$ cat src/rtl/booth_seq_mult_pkg.sv
// Shared constants for the sequential Booth multiplier: FSM state codes and Booth op-codes.
// Also provides a helper that maps the {Q[0], q_1} pair to an op-code.
package booth_seq_mult_pkg;

    localparam logic [1:0] ST_IDLE = 2'd0;
    localparam logic [1:0] ST_RUN  = 2'd1;
    localparam logic [1:0] ST_DONE = 2'd2;

    localparam logic [1:0] BOOTH_NOP = 2'd0;
    localparam logic [1:0] BOOTH_ADD = 2'd1;
    localparam logic [1:0] BOOTH_SUB = 2'd2;

    function automatic logic [1:0] booth_op(input logic q0, input logic q_1);
        logic [1:0] op;
        case ({q0, q_1})
            2'b01:   op = BOOTH_ADD;
            2'b10:   op = BOOTH_SUB;
            default: op = BOOTH_NOP;
        endcase
        return op;
    endfunction

endpackage

$ cat src/rtl/booth_seq_mult_step.sv
// One radix-2 Booth step: conditional add/subtract of M into A, then an arithmetic
// right shift of {A, Q, q_1} by one bit. Purely combinational.
module booth_seq_mult_step
    import booth_seq_mult_pkg::*;
#(
    parameter int unsigned E = 9
) (
    input  logic [E:0]   a_i,
    input  logic [E-1:0] q_i,
    input  logic         q_1_i,
    input  logic [E-1:0] m_i,
    output logic [E:0]   a_o,
    output logic [E-1:0] q_o,
    output logic         q_1_o
);

    logic [E:0] m_ext;
    logic [E:0] sum;
    logic [1:0] op;

    // A carries one guard bit so that A - M never overflows, even for M = most negative.
    assign m_ext = {m_i[E-1], m_i};
    assign op    = booth_op(q_i[0], q_1_i);

    always_comb begin
        sum = a_i;
        case (op)
            BOOTH_ADD: sum = a_i + m_ext;
            BOOTH_SUB: sum = a_i - m_ext;
            default:   sum = a_i;
        endcase
    end

    assign a_o   = {sum[E], sum[E:1]};
    assign q_o   = {sum[0], q_i[E-1:1]};
    assign q_1_o = q_i[0];

endmodule

$ cat src/rtl/booth_seq_mult.sv
// Sequential radix-2 Booth multiplier, one step per clock, signed or unsigned per operation.
// Operands are widened to WIDTH+1 bits so a single signed Booth product covers both modes.
module booth_seq_mult
    import booth_seq_mult_pkg::*;
#(
    parameter int unsigned WIDTH = 8
) (
    input  logic               clk,
    input  logic               rst_n,
    input  logic               start,
    input  logic               is_signed,
    input  logic [WIDTH-1:0]   x,
    input  logic [WIDTH-1:0]   y,
    output logic               ready,
    output logic               busy,
    output logic               done,
    output logic [2*WIDTH-1:0] p
);

    localparam int unsigned E  = WIDTH + 1;
    localparam int unsigned CW = $clog2(E);

    logic [1:0]         state_q, state_d;
    logic [E-1:0]       m_q, m_d;
    logic [E:0]         a_q, a_d;
    logic [E-1:0]       q_q, q_d;
    logic               q1_q, q1_d;
    logic [CW-1:0]      cnt_q, cnt_d;
    logic [2*WIDTH-1:0] p_q, p_d;

    logic [E-1:0] x_ext, y_ext;
    logic [E:0]   a_nx;
    logic [E-1:0] q_nx;
    logic         q1_nx;

    assign x_ext = is_signed ? {x[WIDTH-1], x} : {1'b0, x};
    assign y_ext = is_signed ? {y[WIDTH-1], y} : {1'b0, y};

    booth_seq_mult_step #(
        .E (E)
    ) u_step (
        .a_i   (a_q),
        .q_i   (q_q),
        .q_1_i (q1_q),
        .m_i   (m_q),
        .a_o   (a_nx),
        .q_o   (q_nx),
        .q_1_o (q1_nx)
    );

    always_comb begin
        state_d = state_q;
        m_d     = m_q;
        a_d     = a_q;
        q_d     = q_q;
        q1_d    = q1_q;
        cnt_d   = cnt_q;
        p_d     = p_q;
        case (state_q)
            ST_IDLE: begin
                if (start) begin
                    m_d     = x_ext;
                    q_d     = y_ext;
                    a_d     = '0;
                    q1_d    = 1'b0;
                    cnt_d   = CW'(E - 1);
                    state_d = ST_RUN;
                end
            end
            ST_RUN: begin
                a_d  = a_nx;
                q_d  = q_nx;
                q1_d = q1_nx;
                if (cnt_q == '0) begin
                    // Product is captured on the final step so it is valid while done is high.
                    p_d     = {a_nx[WIDTH-2:0], q_nx};
                    state_d = ST_DONE;
                end else begin
                    cnt_d = cnt_q - 1'b1;
                end
            end
            ST_DONE: state_d = ST_IDLE;
            default: state_d = ST_IDLE;
        endcase
    end

    always_ff @(posedge clk or negedge rst_n) begin
        if (!rst_n) begin
            state_q <= ST_IDLE;
            m_q     <= '0;
            a_q     <= '0;
            q_q     <= '0;
            q1_q    <= 1'b0;
            cnt_q   <= '0;
            p_q     <= '0;
        end else begin
            state_q <= state_d;
            m_q     <= m_d;
            a_q     <= a_d;
            q_q     <= q_d;
            q1_q    <= q1_d;
            cnt_q   <= cnt_d;
            p_q     <= p_d;
        end
    end

    assign ready = (state_q == ST_IDLE);
    assign busy  = (state_q == ST_RUN) || (state_q == ST_DONE);
    assign done  = (state_q == ST_DONE);
    assign p     = p_q;

endmodule

$ cat config.mk
export PLATFORM = ihp-sg13g2
export DESIGN_NAME = booth_seq_mult
export DESIGN_NICKNAME = d
export VERILOG_FILES = /design/src/rtl/booth_seq_mult_pkg.sv /design/src/rtl/booth_seq_mult_step.sv /design/src/rtl/booth_seq_mult.sv
export SDC_FILE = /design/constraint.sdc
export NUM_CORES = 1
export LEC_CHECK = 0
export BUFFER_PORTS_ARGS = -buffer_cell sg13g2_buf_2
export CELL_PAD_IN_SITES_DETAIL_PLACEMENT = 1
export CELL_PAD_IN_SITES_GLOBAL_PLACEMENT = 1
export CORE_MARGIN = 20
export CORE_UTILIZATION = 30
export CTS_BUF_LIST = sg13g2_buf_4 sg13g2_buf_8 sg13g2_buf_16
export DETAILED_ROUTE_END_ITERATION = 10
export PLACE_DENSITY_LB_ADDON = 0.1
export SLEW_MARGIN = 40
export SYNTH_ARGS = -nofsm -noshare
export SYNTH_HDL_FRONTEND = slang
export SYNTH_SLANG_ARGS = --single-unit
$ cat constraint.sdc
create_clock -name clk -period 2.07 [get_ports clk]
set_input_delay 0.3105 -clock clk [delete_from_list [all_inputs] [get_ports clk]]
set_output_delay 0.3105 -clock clk [all_outputs]
set_load 0.005 [all_outputs]
* Word-level counts from Yosys, hierarchy flattened
Cells that the tools add are included.
** Word-level totals
- Memories :: 0
- RAM bits :: 0
- Register bits after elaboration :: 51
- ROM bits :: 0
- Latch bits :: 0
- Word-level logic and storage cells :: 44
** Cells by class
- Equal/unequal tests :: 9
- Divide/modulo/power cells :: 0
- Multipliers :: 0
- Bitwise operators :: 0
- Shifts and indexed selects :: 0
- Reductions and logical operators :: 9
- Order comparisons :: 0
- Add/sub/neg operators :: 3
- Mux-type cells :: 16
** Operators with widths (number)
- case mux 10 bit (2 select lines) :: 2
- 2-to-1 mux 9 bit :: 3
- case mux 9 bit (2 select lines) :: 1
- adder 10 bit :: 1
- 2-to-1 mux 10 bit :: 1
- subtractor 10 bit :: 1
- 2-to-1 mux 4 bit :: 2
- case mux 2 bit (2 select lines) :: 2
- case mux 4 bit (2 select lines) :: 1
- AND reduction 2 bit :: 4
- equality test 2 x 1 -> 1 bit, second input constant :: 3
- equality test 2 bit, second input constant :: 3
- != test 2 bit, second input constant :: 3
- zero test 4 bit :: 1
- 2-to-1 mux 2 bit :: 2
- subtractor 4 x 1 -> 4 bit, second input constant :: 1
- AND reduction 3 bit :: 1
- zero test 2 bit :: 1
- case mux 1 bit (2 select lines) :: 1
- nonzero test 2 bit :: 1
- logical OR 1 bit :: 1
- 2-to-1 mux 1 bit :: 1

* Depth between registers and ports, before layout
Gate-level depths: netlist of run 1.
- Depth after elaboration :: 5
- Gate-level depth with buffers :: 12

* By module
A second synthesis of run 1 with hierarchy kept.
** Unflattened totals
- Cells, all modules :: 309
- Area total of the unflattened synthesis :: 5484.6 sq um
** By module, submodules not included
- booth_seq_mult :: instances 1, area each 4011.6 sq um, cells each 164, sequential area each 2498.4 sq um
- booth_seq_mult_step :: instances 1, area each 1473.0 sq um, cells each 145, sequential area each 0.0 sq um

* Worst setup path before layout of run 1
OpenSTA, ideal clock, no wires.
- Path kind :: register to register
- Start point :: register m_q[0]
- End point :: register a_q[7]
- Library setup time :: 0.132 ns
- Stages on the path, launching flop included :: 13
- Setup slack :: 0.284 ns
- Data arrival time :: 1.654 ns
- Buffers on the path :: 1
- Path through :: dfrbpq_1 -> buf_16 -> nor4_2 -> a21oi_1 -> xnor2_1 -> a221oi_1 -> o21ai_1 -> nand4_1 -> a21oi_1 -> or4_1 -> a221oi_1 -> or4_1 -> nand4_1
** Between the ends
- Cells in the longest elaborated chain, start to end :: 3
- Elaborated cells on any way between the ends :: 4
** Ends and longest elaborated chain
- start: declaration :: line booth_seq_mult.sv:24 : logic [E-1:0] m_q, m_d;
- start signal: assignment :: line booth_seq_mult.sv:98 : m_q <= m_d;
- subtractor 10 bit or adder 10 bit (tied branches) :: line booth_seq_mult_step.sv:29, booth_seq_mult_step.sv:28
- case mux 10 bit (2 select lines) * :: line booth_seq_mult_step.sv:27 : case (op)
- case mux 10 bit (2 select lines) * :: line booth_seq_mult.sv:59 : case (state_q)
- end signal: assignment :: line booth_seq_mult.sv:91 : a_q <= '0;
- end signal: assignment :: line booth_seq_mult.sv:99 : a_q <= a_d;
- end: declaration :: line booth_seq_mult.sv:25 : logic [E:0] a_q, a_d;
Every way passes the cells marked *; elsewhere a longest branch is shown, timed or not.
A chain may end at the register's enable or synchronous reset.

* Worst setup path in the final report of run 1
- Start point :: register m_q[1]
- End point :: register a_q[7]
The elaborated chain is that of the path after synthesis.

==> impl_metrics.yaml, run 1 <==
critical_path:
  cpPeakStageDelay_ns: 0.21
  path_buf_inv: 1
  crit_required_ns: 2.19
  critPathCaptureType: "flip-flop"
  cp_top_family: "simple AND/OR/NAND/NOR gates"
  reg2reg_slack_ns: 0.10
  arrival_ns: 2.08
  crit_cells: 12
  cp-start-kind: "flip-flop"
  crit_slowest_cell: "dfrbpq_1"
  r2r-start: "m_q[1]"
  r2r_end: "a_q[7]"
  crit_chain: "nor4_2 -> a21oi_2 -> xnor2_1 -> a221oi_1 -> o21ai_1 -> nand4_1 -> buf_2 -> a21oi_2 -> or4_1 -> a221oi_1 -> or4_1 -> nand4_1"
  reg2reg_depth: 12
  critPathKind: "flip-flop to flip-flop"
  critPathMaxFanout: 4
placement:
  placed_area_mm2: 0.00544
  hpwl_mm: 8.09
  port-buffer-count: 38
  gp_congestion: 0.476
min_path:
  hp-start: "x[7]"
  hold_path.class: "input port to flip-flop"
  hold_path_depth: 3
  hold_path_end: "m_q[8]"
cts:
  cts_buffers: 9
  tritoncts: "built"
  h-tree-depth: 3
  clkLatencyLatePin_ns: 0.24
  root_buffer: "buf_4"
  cts.sinks: 50
  cts.clk_slew.worst_paths_ns: 0.05
  cts.path.max_buffers: 2
  hold_buffers: 0
run_status:
  status: "completed"
sta:
  timing.final.crit_share_pct: 94.9
  fin_worst_skew_ns: 0.00545
  worstMarginPinSlew_ns: 0.340
  final_max_slew_viol_count: 0
  setup_viol: 0
  setup_tns_ns: 0
  fanout_violations: 0
  fmax_ghz: 0.509
  post-route-min-period_ns: 1.97
  slew_headroom_pct: 86.4
  hold_viol: 0
  hold_ws_ns: 0.258
routing:
  finalWirelength_mm: 10.5
  drt_first_pass_iters: 4
  drc: 0
  avgRoutedWirePerCell_um: 27.0
  final_antenna_net_count: 0
  dr_total_vias: 2352
  wl_metal2_mm: 5.76
  wl_metal4_um: 1
  routed_via_density: 6.08
  initialDrtViolationCount: 91
  wl_metal3_mm: 4.70
layout:
  n_antenna_cell: 0
  fillers: 1185
  stdcell_area_mm2: 0.00569
  drive_above_1_share_pct: 16.0
  area_growth_pct: 12.5
  nNetsFinal: 403
synthesis:
  synth-xor-area-share_pct: 4.59
  yosys.area_share.simple_pct: 20.3
  synth-compound-area-share_pct: 16.3
  synth_warnings: 1
  syn_nets: 331
  synth_seq_cells: 50
  synth_mux_area_share_pct: 5.74
  yosysSeqAreaShare_pct: 48.5
  syn_area_per_cell_um2: 16.3
  synthCells: 311
  synth_comb_area_leader: "simple AND/OR/NAND/NOR gates"
  ys_types: 33
  syn_area_mm2: 0.00505
global_route:
  use_metal4_pct: 0
  grt_max_degree: 9
  antenna_found_initial: 0
  busiest_layer: "Metal2"
  grt_overflow: 0
  grt_pass1_wl_mm: 16.2
  grt_use_metal3_pct: 8.31
  grt_pass1_vias: 2536
  metal2_usage_pct: 12.4
  grtUsageTotal_pct: 5.06
floorplanning:
  io_pins: 39
  fp-row-count: 33
  die_w_um: 170
  n_tap_cell: 0
  fp.dieH_um: 170
  core_area_mm2: 0.0162
  initial_core_util_pct: 31.3
  die_area_mm2: 0.0288
power_and_ir_drop:
  cellPowerDensity_mw_per_mm2: 800
  total_power_mw: 4.55
  leakage_nw: 645
  peakVddDrop_uv: 6400
run:
  drv_cap: 0
==> how the worst max path moves through the flow <==
stage           start      to  slack, ns
2_1_floorplan  m_q[0]  a_q[7]       0.28
3_3_place_gp     q1_q  a_q[7]       0.20
3_5_place_dp   m_q[0]  a_q[7]       0.14
4_1_cts          q1_q  a_q[7]       0.13
5_1_grt        m_q[1]  a_q[7]      -0.05
6_report       m_q[1]  a_q[7]       0.10
==> flip-flops by register name, summed over array words and instances, names as in the netlist <==
signal	count
p	16
m_q	9
q_q	9
q1_q	1
a_q	9
state_q	2
cnt_q	4
==> kinds of logic (layout without fill, tap and decap cells) <==
family / count (synthesis) / count (layout)
XOR/XNOR: 16 / 16
AND/OR/NAND/NOR: 118 / 118
flip-flops: 50 / 50
buffers and inverters: 25 / 101
multiplexers: 16 / 16
AO/OA/AOI/OAI: 86 / 86
==> tightest hold or removal path, delay by kind of cell <==
kind | cells | cell delay, ns
AND/OR/NAND/NOR | 1 | 0.04
buffers and inverters | 1 | 0.06
AO/OA/AOI/OAI | 1 | 0.05
==> routing by layer <==
metal	up-vias	share of wire, %
Metal2	1081	55
Metal5	-	0
Metal4	0	0.0096
Metal3	2	45
Metal1	1269	-
==> where the power goes <==
group,internal (mW),total [mW],switching [mW]
Sequential,1.91,2.15,0.243
Clock,0.169,0.390,0.221
Combinational,0.899,2.01,1.11
==> synthesized netlist by cell type <==
cell,count,area (um2)
buf_2,1,9.07
buf_8,1,23.6
inv_1,11,59.9
nor2b_1,4,36.3
nor4_1,1,10.9
or3_2,1,14.5
or2_2,1,10.9
nor3_1,7,63.5
nor2_1,26,189
mux2_1,16,290
nand2b_1,6,54.4
or4_1,4,58.1
or3_1,1,12.7
a221oi_1,4,58.1
a21oi_1,22,200
buf_4,2,29.0
o21ai_1,50,454
and3_1,3,38.1
dfrbpq_1,50,2450
nand2_1,39,283
nand3_1,5,45.4
buf_16,1,45.4
xor2_1,4,58.1
nand4_1,3,32.7
nand2b_2,1,14.5
nor4_2,1,21.8
nor2b_2,1,12.7
or2_1,2,18.1
xnor2_1,12,174
and2_1,12,109
a21o_1,3,38.1
a22oi_1,7,75.9
buf_1,9,65.3
==> area by class of cell <==
class	count	area, um2	area share, %
sequential	50	2450	43.1
multi-input combinational	236	2390	42.0
timing repair buffer	75	622	10.9
clock buffer	9	131	2.30
inverter	11	59.9	1.05
clock inverter	6	32.7	0.574
==> metrics by stage <==
step / setup slack, ns / util, % / cells
2_1_floorplan: 0.284 / - / 311
6_report: 0.105 / 35.2 / 387
3_3_place_gp: 0.199 / 33.7 / 364
3_5_place_dp: 0.137 / 33.7 / 364
4_1_cts: 0.127 / 34.7 / 379
5_1_grt: -0.0517 / 35.2 / 387
==> cell usage in the layout, fill, tap and decap left out, types with 4 or more instances in the layout <==
master and count:
nor3_1 7, nand3_1 5, buf_2 43, xor2_1 4, o21ai_1 50, a22oi_1 7
nand2b_1 6, or4_1 4, nor2b_1 4, dfrbpq_1 48, xnor2_1 12, a21oi_1 20
buf_1 32, nand2_1 39, mux2_1 16, buf_4 9, and2_1 12, inv_1 17
a221oi_1 4, nor2_1 25
==> repair_timing <==
action / 4_1_cts / 5_1_grt
setup buffers: 0 / 8
resized for setup: 0 / 6
endpoints found under the setup margin: 0 / 3
(Power assumes the default switching activity.)
==> run 2, diff against run 1 <==
Settings changed: CORE_UTILIZATION 30 to 48, SYNTH_HIERARCHICAL set to 1.
==> run 2 against run 1 <==
Against the previous run: setup slack worse by 0.024 ns; die area down 25%; via count up 0.81%; wire length decreased by 0.89%; critical path depth grew 3; maximum frequency decreased by 1.2%; utilization increased by 21 points; first-iteration DRC count is 8.8% higher; flip-flop and latch count increased by 1; clock skew up 0.0039 ns; synthesized cell count fell by 0.64%; design area is 7.1% higher.
==> impl_metrics.yaml, run 2 <==
run_status:
  status: "completed"
sta:
  fin_worst_skew_ns: 0.00931
  timing.final.crit_share_pct: 96.1
  fmax_ghz: 0.503
  fanout_violations: 0
  setup_viol: 0
  worstMarginPinSlew_ns: 0.403
  slew_headroom_pct: 83.9
  hold_viol: 0
  final_max_slew_viol_count: 0
  post-route-min-period_ns: 1.99
  rsz0062_at_grt: "true"
placement:
  hpwl_mm: 7.70
  gp_congestion: 0.490
  dp_cells: 355
  port-buffer-count: 38
critical_path:
  crit_chain: "nand2b_2 -> buf_1 -> a21oi_1 -> nor2_1 -> a221oi_1 -> buf_2 -> a22oi_1 -> nor2_2 -> a221oi_1 -> buf_2 -> a21o_1 -> a21oi_2 -> xor2_1 -> and2_1 -> a21o_1"
  crit_path_end: "a_q[7]"
  arrival_ns: 2.10
  critPathCaptureType: "flip-flop"
  cp-start-kind: "flip-flop"
  path_buf_inv: 3
  critPathMaxFanout: 5
  crit_start: "q1_q"
  cpPeakStageDelay_ns: 0.20
  crit_slowest_cell: "dfrbpq_2"
  reg2reg_depth: 15
  critPathKind: "flip-flop to flip-flop"
  crit_required_ns: 2.19
  cp_top_family: "compound AO/OA/AOI/OAI gates"
  reg2reg_slack_ns: 0.08
  r2r_end: "a_q[7]"
  r2r-start: "q1_q"
  crit_cells: 15
routing:
  initialDrtViolationCount: 99
  wl_metal2_mm: 5.76
  dr_total_vias: 2371
  drc: 0
  finalWirelength_mm: 10.4
  wl_metal3_mm: 4.54
  routed_via_density: 6.21
  final_antenna_net_count: 0
  drt_first_pass_iters: 4
  wl_metal4_um: 60
  avgRoutedWirePerCell_um: 27.1
synthesis:
  synthCells: 309
  yosysSeqAreaShare_pct: 45.6
  syn_nets: 329
  syn_area_per_cell_um2: 17.8
  syn_area_mm2: 0.00548
  synth_top_flop_cell: "dfrbpq_1"
  synth_top_area_share_pct: 45.6
  yosysTopAreaCell: "dfrbpq_1"
  synth_seq_cells: 51
  ys_types: 37
  yosysMostFrequentCell: "dfrbpq_1"
  synth_warnings: 4
  ys_top_cells_by_area: "dfrbpq_1 46%, mux2_1 11%, xnor2_1 4.5%, a21o_1 3.5%, nor2_1 2.9%"
  netlist_top_cells_count: "51 x dfrbpq_1, 33 x mux2_1, 22 x nor2_1"
floorplanning:
  core_area_mm2: 0.0109
  die_area_mm2: 0.0216
  die_w_um: 147
  n_tap_cell: 0
  initial_core_util_pct: 50.4
  io_pins: 39
  fp-row-count: 27
  fp.dieH_um: 147
cts:
  tritoncts: "built"
  cts.sinks: 51
  h-tree-depth: 3
  clkLatencyLatePin_ns: 0.24
  root_buffer: "buf_4"
  cts_buffers: 9
  cts.path.max_buffers: 2
  cts.clk_slew.worst_paths_ns: 0.06
min_path:
  hold_path.class: "input port to flip-flop"
global_route:
  grtUsageTotal_pct: 6.60
  antenna_found_initial: 0
  grt_pass1_wl_mm: 16.4
  grt_pass1_vias: 2591
  grt_max_degree: 9
  grt_overflow: 0
layout:
  n_antenna_cell: 0
  drive_above_1_share_pct: 21.5
  stdcell_count: 382
  area_growth_pct: 11.0
  layout_commonest_cell: "dfrbpq_1"
  nNetsFinal: 399
  largest_register_ff_count: 16
  utilization_pct: 56.0
  final_cell_mix: "45 x dfrbpq_1, 44 x buf_2, 35 x buf_1, 33 x mux2_1, 22 x inv_1"
run:
  drv_cap: 0
[run 2: cell types whose count changed after synthesis, moves of 6 or more]
cell,change
a21oi_1,-10
o21ai_1,-39
nand2_1,-25
mux2_1,+17
a21o_1,+12
inv_1,+6
mux2_2,+7
nand3_1,+9
[run 2: how the worst min path moves through the flow]
stage                    start  endpoint  slack, ns  cells past startpoint
detailed placement  state_q[0]    q_q[8]       0.30                      1
CTS                       x[5]    m_q[5]       0.25                      2
global placement    state_q[0]    q_q[8]       0.30                      1
finish                    x[5]    m_q[5]       0.26                      2
floorplan               a_q[3]    a_q[3]       0.29                      1
global route              x[4]    m_q[4]       0.24                      2
[run 2: area by class of cell]
class                   instances  area, um2
clock buffers                   9        131
clock inverters                 5       27.2
fillers                       721       4790
inverters                      17       92.5
multi-input cells             219       2630
flip-flops and latches         51       2510
repair buffers                 81        700
[run 2: per-layer routing]
layer	share of wire, %	track usage [%]
Metal5	0	0
Metal4	0.58	0
Metal2	56	16.6
Metal3	44	10.6
[run 2: cells by family (layout without fill, tap and decap cells)]
| kind of cell | Yosys count | in the layout | synth area share, % |
|---|---|---|---|
| muxes | 40 | 40 | 13.5 |
| buffers and inverters | 39 | 112 | 6.91 |
| AOI/OAI and AO/OA | 50 | 50 | 9.85 |
| DFF | 51 | 51 | 45.6 |
| and+or+nand+nor | 107 | 107 | 18.4 |
| xor gates and xnor gates | 22 | 22 | 5.82 |
[run 2: repair_timing]
action                                 in CTS  in global routing
resized for setup                           1                 17
endpoints found under the hold margin       0                  0
hold buffers                                0                  0
pin swaps                                   1                 18
setup endpoints to repair                   3                  5
setup buffers                               4                  9
cloned                                      0                  0
[run 2: per-stage QoR]
step           setup TNS, ns  hold WS [ns]  setup WS (ns)  area (um2)
2_1_floorplan              0         0.291          0.166        5480
3_3_place_gp               0         0.298         0.0657        5760
3_5_place_dp         -0.0269         0.300       -0.00971        5760
4_1_cts                    0         0.249         0.0255        5950
5_1_grt               -0.168         0.239        -0.0680        6090
6_report                   0         0.259         0.0803        6090
[run 2: worst reg2reg max path: cells and delay by family, from the launching register on]
kind | cells | stage delay, ns
buffers and inverters | 3 | 0.36
DFF | 1 | 0.20
and+or+nand+nor | 4 | 0.44
xor gates and xnor gates | 1 | 0.13
AOI/OAI and AO/OA | 7 | 0.74
Power of run 2 is left out: the tool's default activity adds up to more than one toggle a clock period on the data nets, which glitch-free logic cannot reach.
==> run 3, diff against run 2 <==
Settings changed: ABC_AREA set to 1, CORE_UTILIZATION 48 to 45.
==> run 3 against run 2 <==
Against the previous run: first-iteration DRC count down 10%; largest cell class is now sequential cells; register-to-register slack better by 0.09 ns; global-route usage down 0.71 points; maximum frequency increased by 4.8%; synthesized cell count increased by 9.1%; setup slack better by 0.092 ns; highest routed layer unchanged; critical endpoint is now a_q[9].
==> impl_metrics.yaml, run 3 <==
critical_path:
  critPathCaptureType: "flip-flop"
  r2r-start: "q1_q"
  crit_required_ns: 2.18
  critPathMaxFanout: 6
  arrival_ns: 2.00
  crit_start: "q1_q"
  critPathKind: "flip-flop to flip-flop"
  cp-start-kind: "flip-flop"
synthesis:
  synth_top_area_share_pct: 49.6
  yosysMostFrequentCell: "nand2_1"
  synth_warnings: 4
  synth_seq_cells: 51
  syn_nets: 357
  syn_area_per_cell_um2: 14.9
  netlist_top_cells_count: "60 x nand2_1, 51 x dfrbpq_1, 47 x inv_1"
  synth_top_flop_cell: "dfrbpq_1"
  ys_top_cells_by_area: "dfrbpq_1 50%, nand2_1 8.7%, o21ai_1 6.1%, xnor2_1 6.1%, inv_1 5.1%"
  ys_types: 25
  yosysTopAreaCell: "dfrbpq_1"
  syn_area_mm2: 0.00503
  yosysSeqAreaShare_pct: 49.6
  synthCells: 337
floorplanning:
  n_tap_cell: 0
  initial_core_util_pct: 46.7
  die_area_mm2: 0.0212
  fp-row-count: 27
  io_pins: 39
  core_area_mm2: 0.0108
  die_w_um: 146
  fp.dieH_um: 146
placement:
  hpwl_mm: 7.16
  dp_cells: 379
  port-buffer-count: 38
  gp_congestion: 0.506
layout:
  final_cell_mix: "60 x nand2_1, 52 x inv_1, 48 x dfrbpq_1, 39 x buf_2, 34 x o21ai_1"
  drive_above_1_share_pct: 18.1
  nNetsFinal: 415
  stdcell_count: 398
  layout_commonest_cell: "nand2_1"
  area_growth_pct: 10.7
  n_antenna_cell: 0
  largest_register_ff_count: 16
cts:
  root_buffer: "buf_4"
  clkLatencyLatePin_ns: 0.23
  h-tree-depth: 3
  tritoncts: "built"
  cts.path.max_buffers: 2
  cts_buffers: 9
  cts.clk_slew.worst_paths_ns: 0.05
  cts.sinks: 51
sta:
  fin_worst_skew_ns: 0.00470
  fanout_violations: 0
  hold_viol: 0
  setup_viol: 0
  timing.final.crit_share_pct: 91.7
  final_max_slew_viol_count: 0
  post-route-min-period_ns: 1.90
  fmax_ghz: 0.527
  worstMarginPinSlew_ns: 0.233
  slew_headroom_pct: 90.7
  hold_ws_ns: 0.255
routing:
  wl_metal2_mm: 5.54
  avgRoutedWirePerCell_um: 23.1
  drt_first_pass_iters: 4
  wl_metal3_mm: 3.53
  dr_total_vias: 2187
  final_antenna_net_count: 0
  initialDrtViolationCount: 89
  drc: 0
  wl_metal4_um: 125
  finalWirelength_mm: 9.20
  routed_via_density: 5.49
run:
  drv_cap: 0
global_route:
  grt_pass1_wl_mm: 14.3
  grt_pass1_vias: 2320
  grtUsageTotal_pct: 5.89
  grt_max_degree: 9
  antenna_found_initial: 0
  grt_overflow: 0
run_status:
  status: "completed"
min_path:
  hold_path.class: "input port to async pin"
==> run 3: changes by cell type after synthesis, sizes merged, moves of 5 or more <==
cell and delta:
a21o -15, a21oi +11, and2 -13, inv +34, mux2 -33, nand2 +61, nor2 -7, nor2b -5
nor3 -7, nor4 -6, o21ai +23
==> run 3: final timing paths <==
| path | to | slack [ns] | cells past startpoint |
|---|---|---|---|
| setup reg to reg | a_q[9] | 0.17 | 23 |
| max in group asynchronous | p[7] | 1.27 | 3 |
| min in group clk | m_q[7] | 0.26 | 3 |
| hold / removal | p[4] | 0.26 | 1 |
| setup / recovery | a_q[9] | 0.17 | 23 |
| hold reg to reg | p[12] | 0.29 | 2 |
==> run 3: layer usage <==
metal | track usage (%) | part of all wire [%] | vias to the layer above
Metal1 | - | - | 1214
Metal2 | 16.4 | 60 | 949
Metal3 | 8.23 | 38 | 24
Metal4 | 0 | 1.4 | 0
Metal5 | 0 | 0 | -
==> run 3: stage by stage <==
stage / area [um2] / setup TNS (ns) / util (%) / setup slack [ns]
final: 5570 / 0 / 51.7 / 0.172
after global routing: 5570 / -0.0461 / 51.7 / -0.0274
after CTS: 5520 / 0 / 51.2 / 0.128
after detailed placement: 5360 / 0 / 49.8 / 0.180
after global placement: 5360 / 0 / 49.8 / 0.217
after floorplan: 5030 / 0 / - / 0.313
==> run 3: worst max-delay path, cell delays in order (launching register included) <==
cell and delay [ns]:
dfrbpq_2 0.20, inv_2 0.03, nand2_2 0.09, nand3_1 0.10, nand3_1 0.13, a21oi_2 0.12, o21ai_1 0.11, nand2_1 0.06
nand2_2 0.06, nand2_2 0.04, nand2_2 0.06, nand2_2 0.04, nand2_2 0.07, nand2_2 0.04, nand2_2 0.06, nand2_2 0.04
nand2_2 0.06, nand2_2 0.05, nand2_2 0.05, nand2_2 0.04, nand4_1 0.13, nand2_1 0.07, inv_1 0.04, o21ai_1 0.08
==> run 3: final cells by class <==
type	instances	area [um2]
Timing Repair Buffer	69	572
Sequential cell	51	2500
Multi-Input combinational cell	213	2040
Clock buffer	9	131
Inverter	51	292
Clock inverter	5	27.2
Fill cell	752	5210
==> run 3: timing repair <==
item | 4_1_cts | 5_1_grt
hold buffers | 0 | 0
resized for setup | 0 | 5
endpoints found under the setup margin | 0 | 2
setup buffers | 0 | 5
==> run 3: kinds of logic after synthesis <==
| logic type | Yosys count | share of synthesized area [%] |
|---|---|---|
| AOI/OAI and AO/OA | 65 | 12.1 |
| and+or+nand+nor | 117 | 19.0 |
| buffers and inverters | 73 | 9.84 |
| muxes | 7 | 2.52 |
| DFF | 51 | 49.6 |
| xor gates and xnor gates | 24 | 6.92 |
Power of run 3 is left out for the same reason.
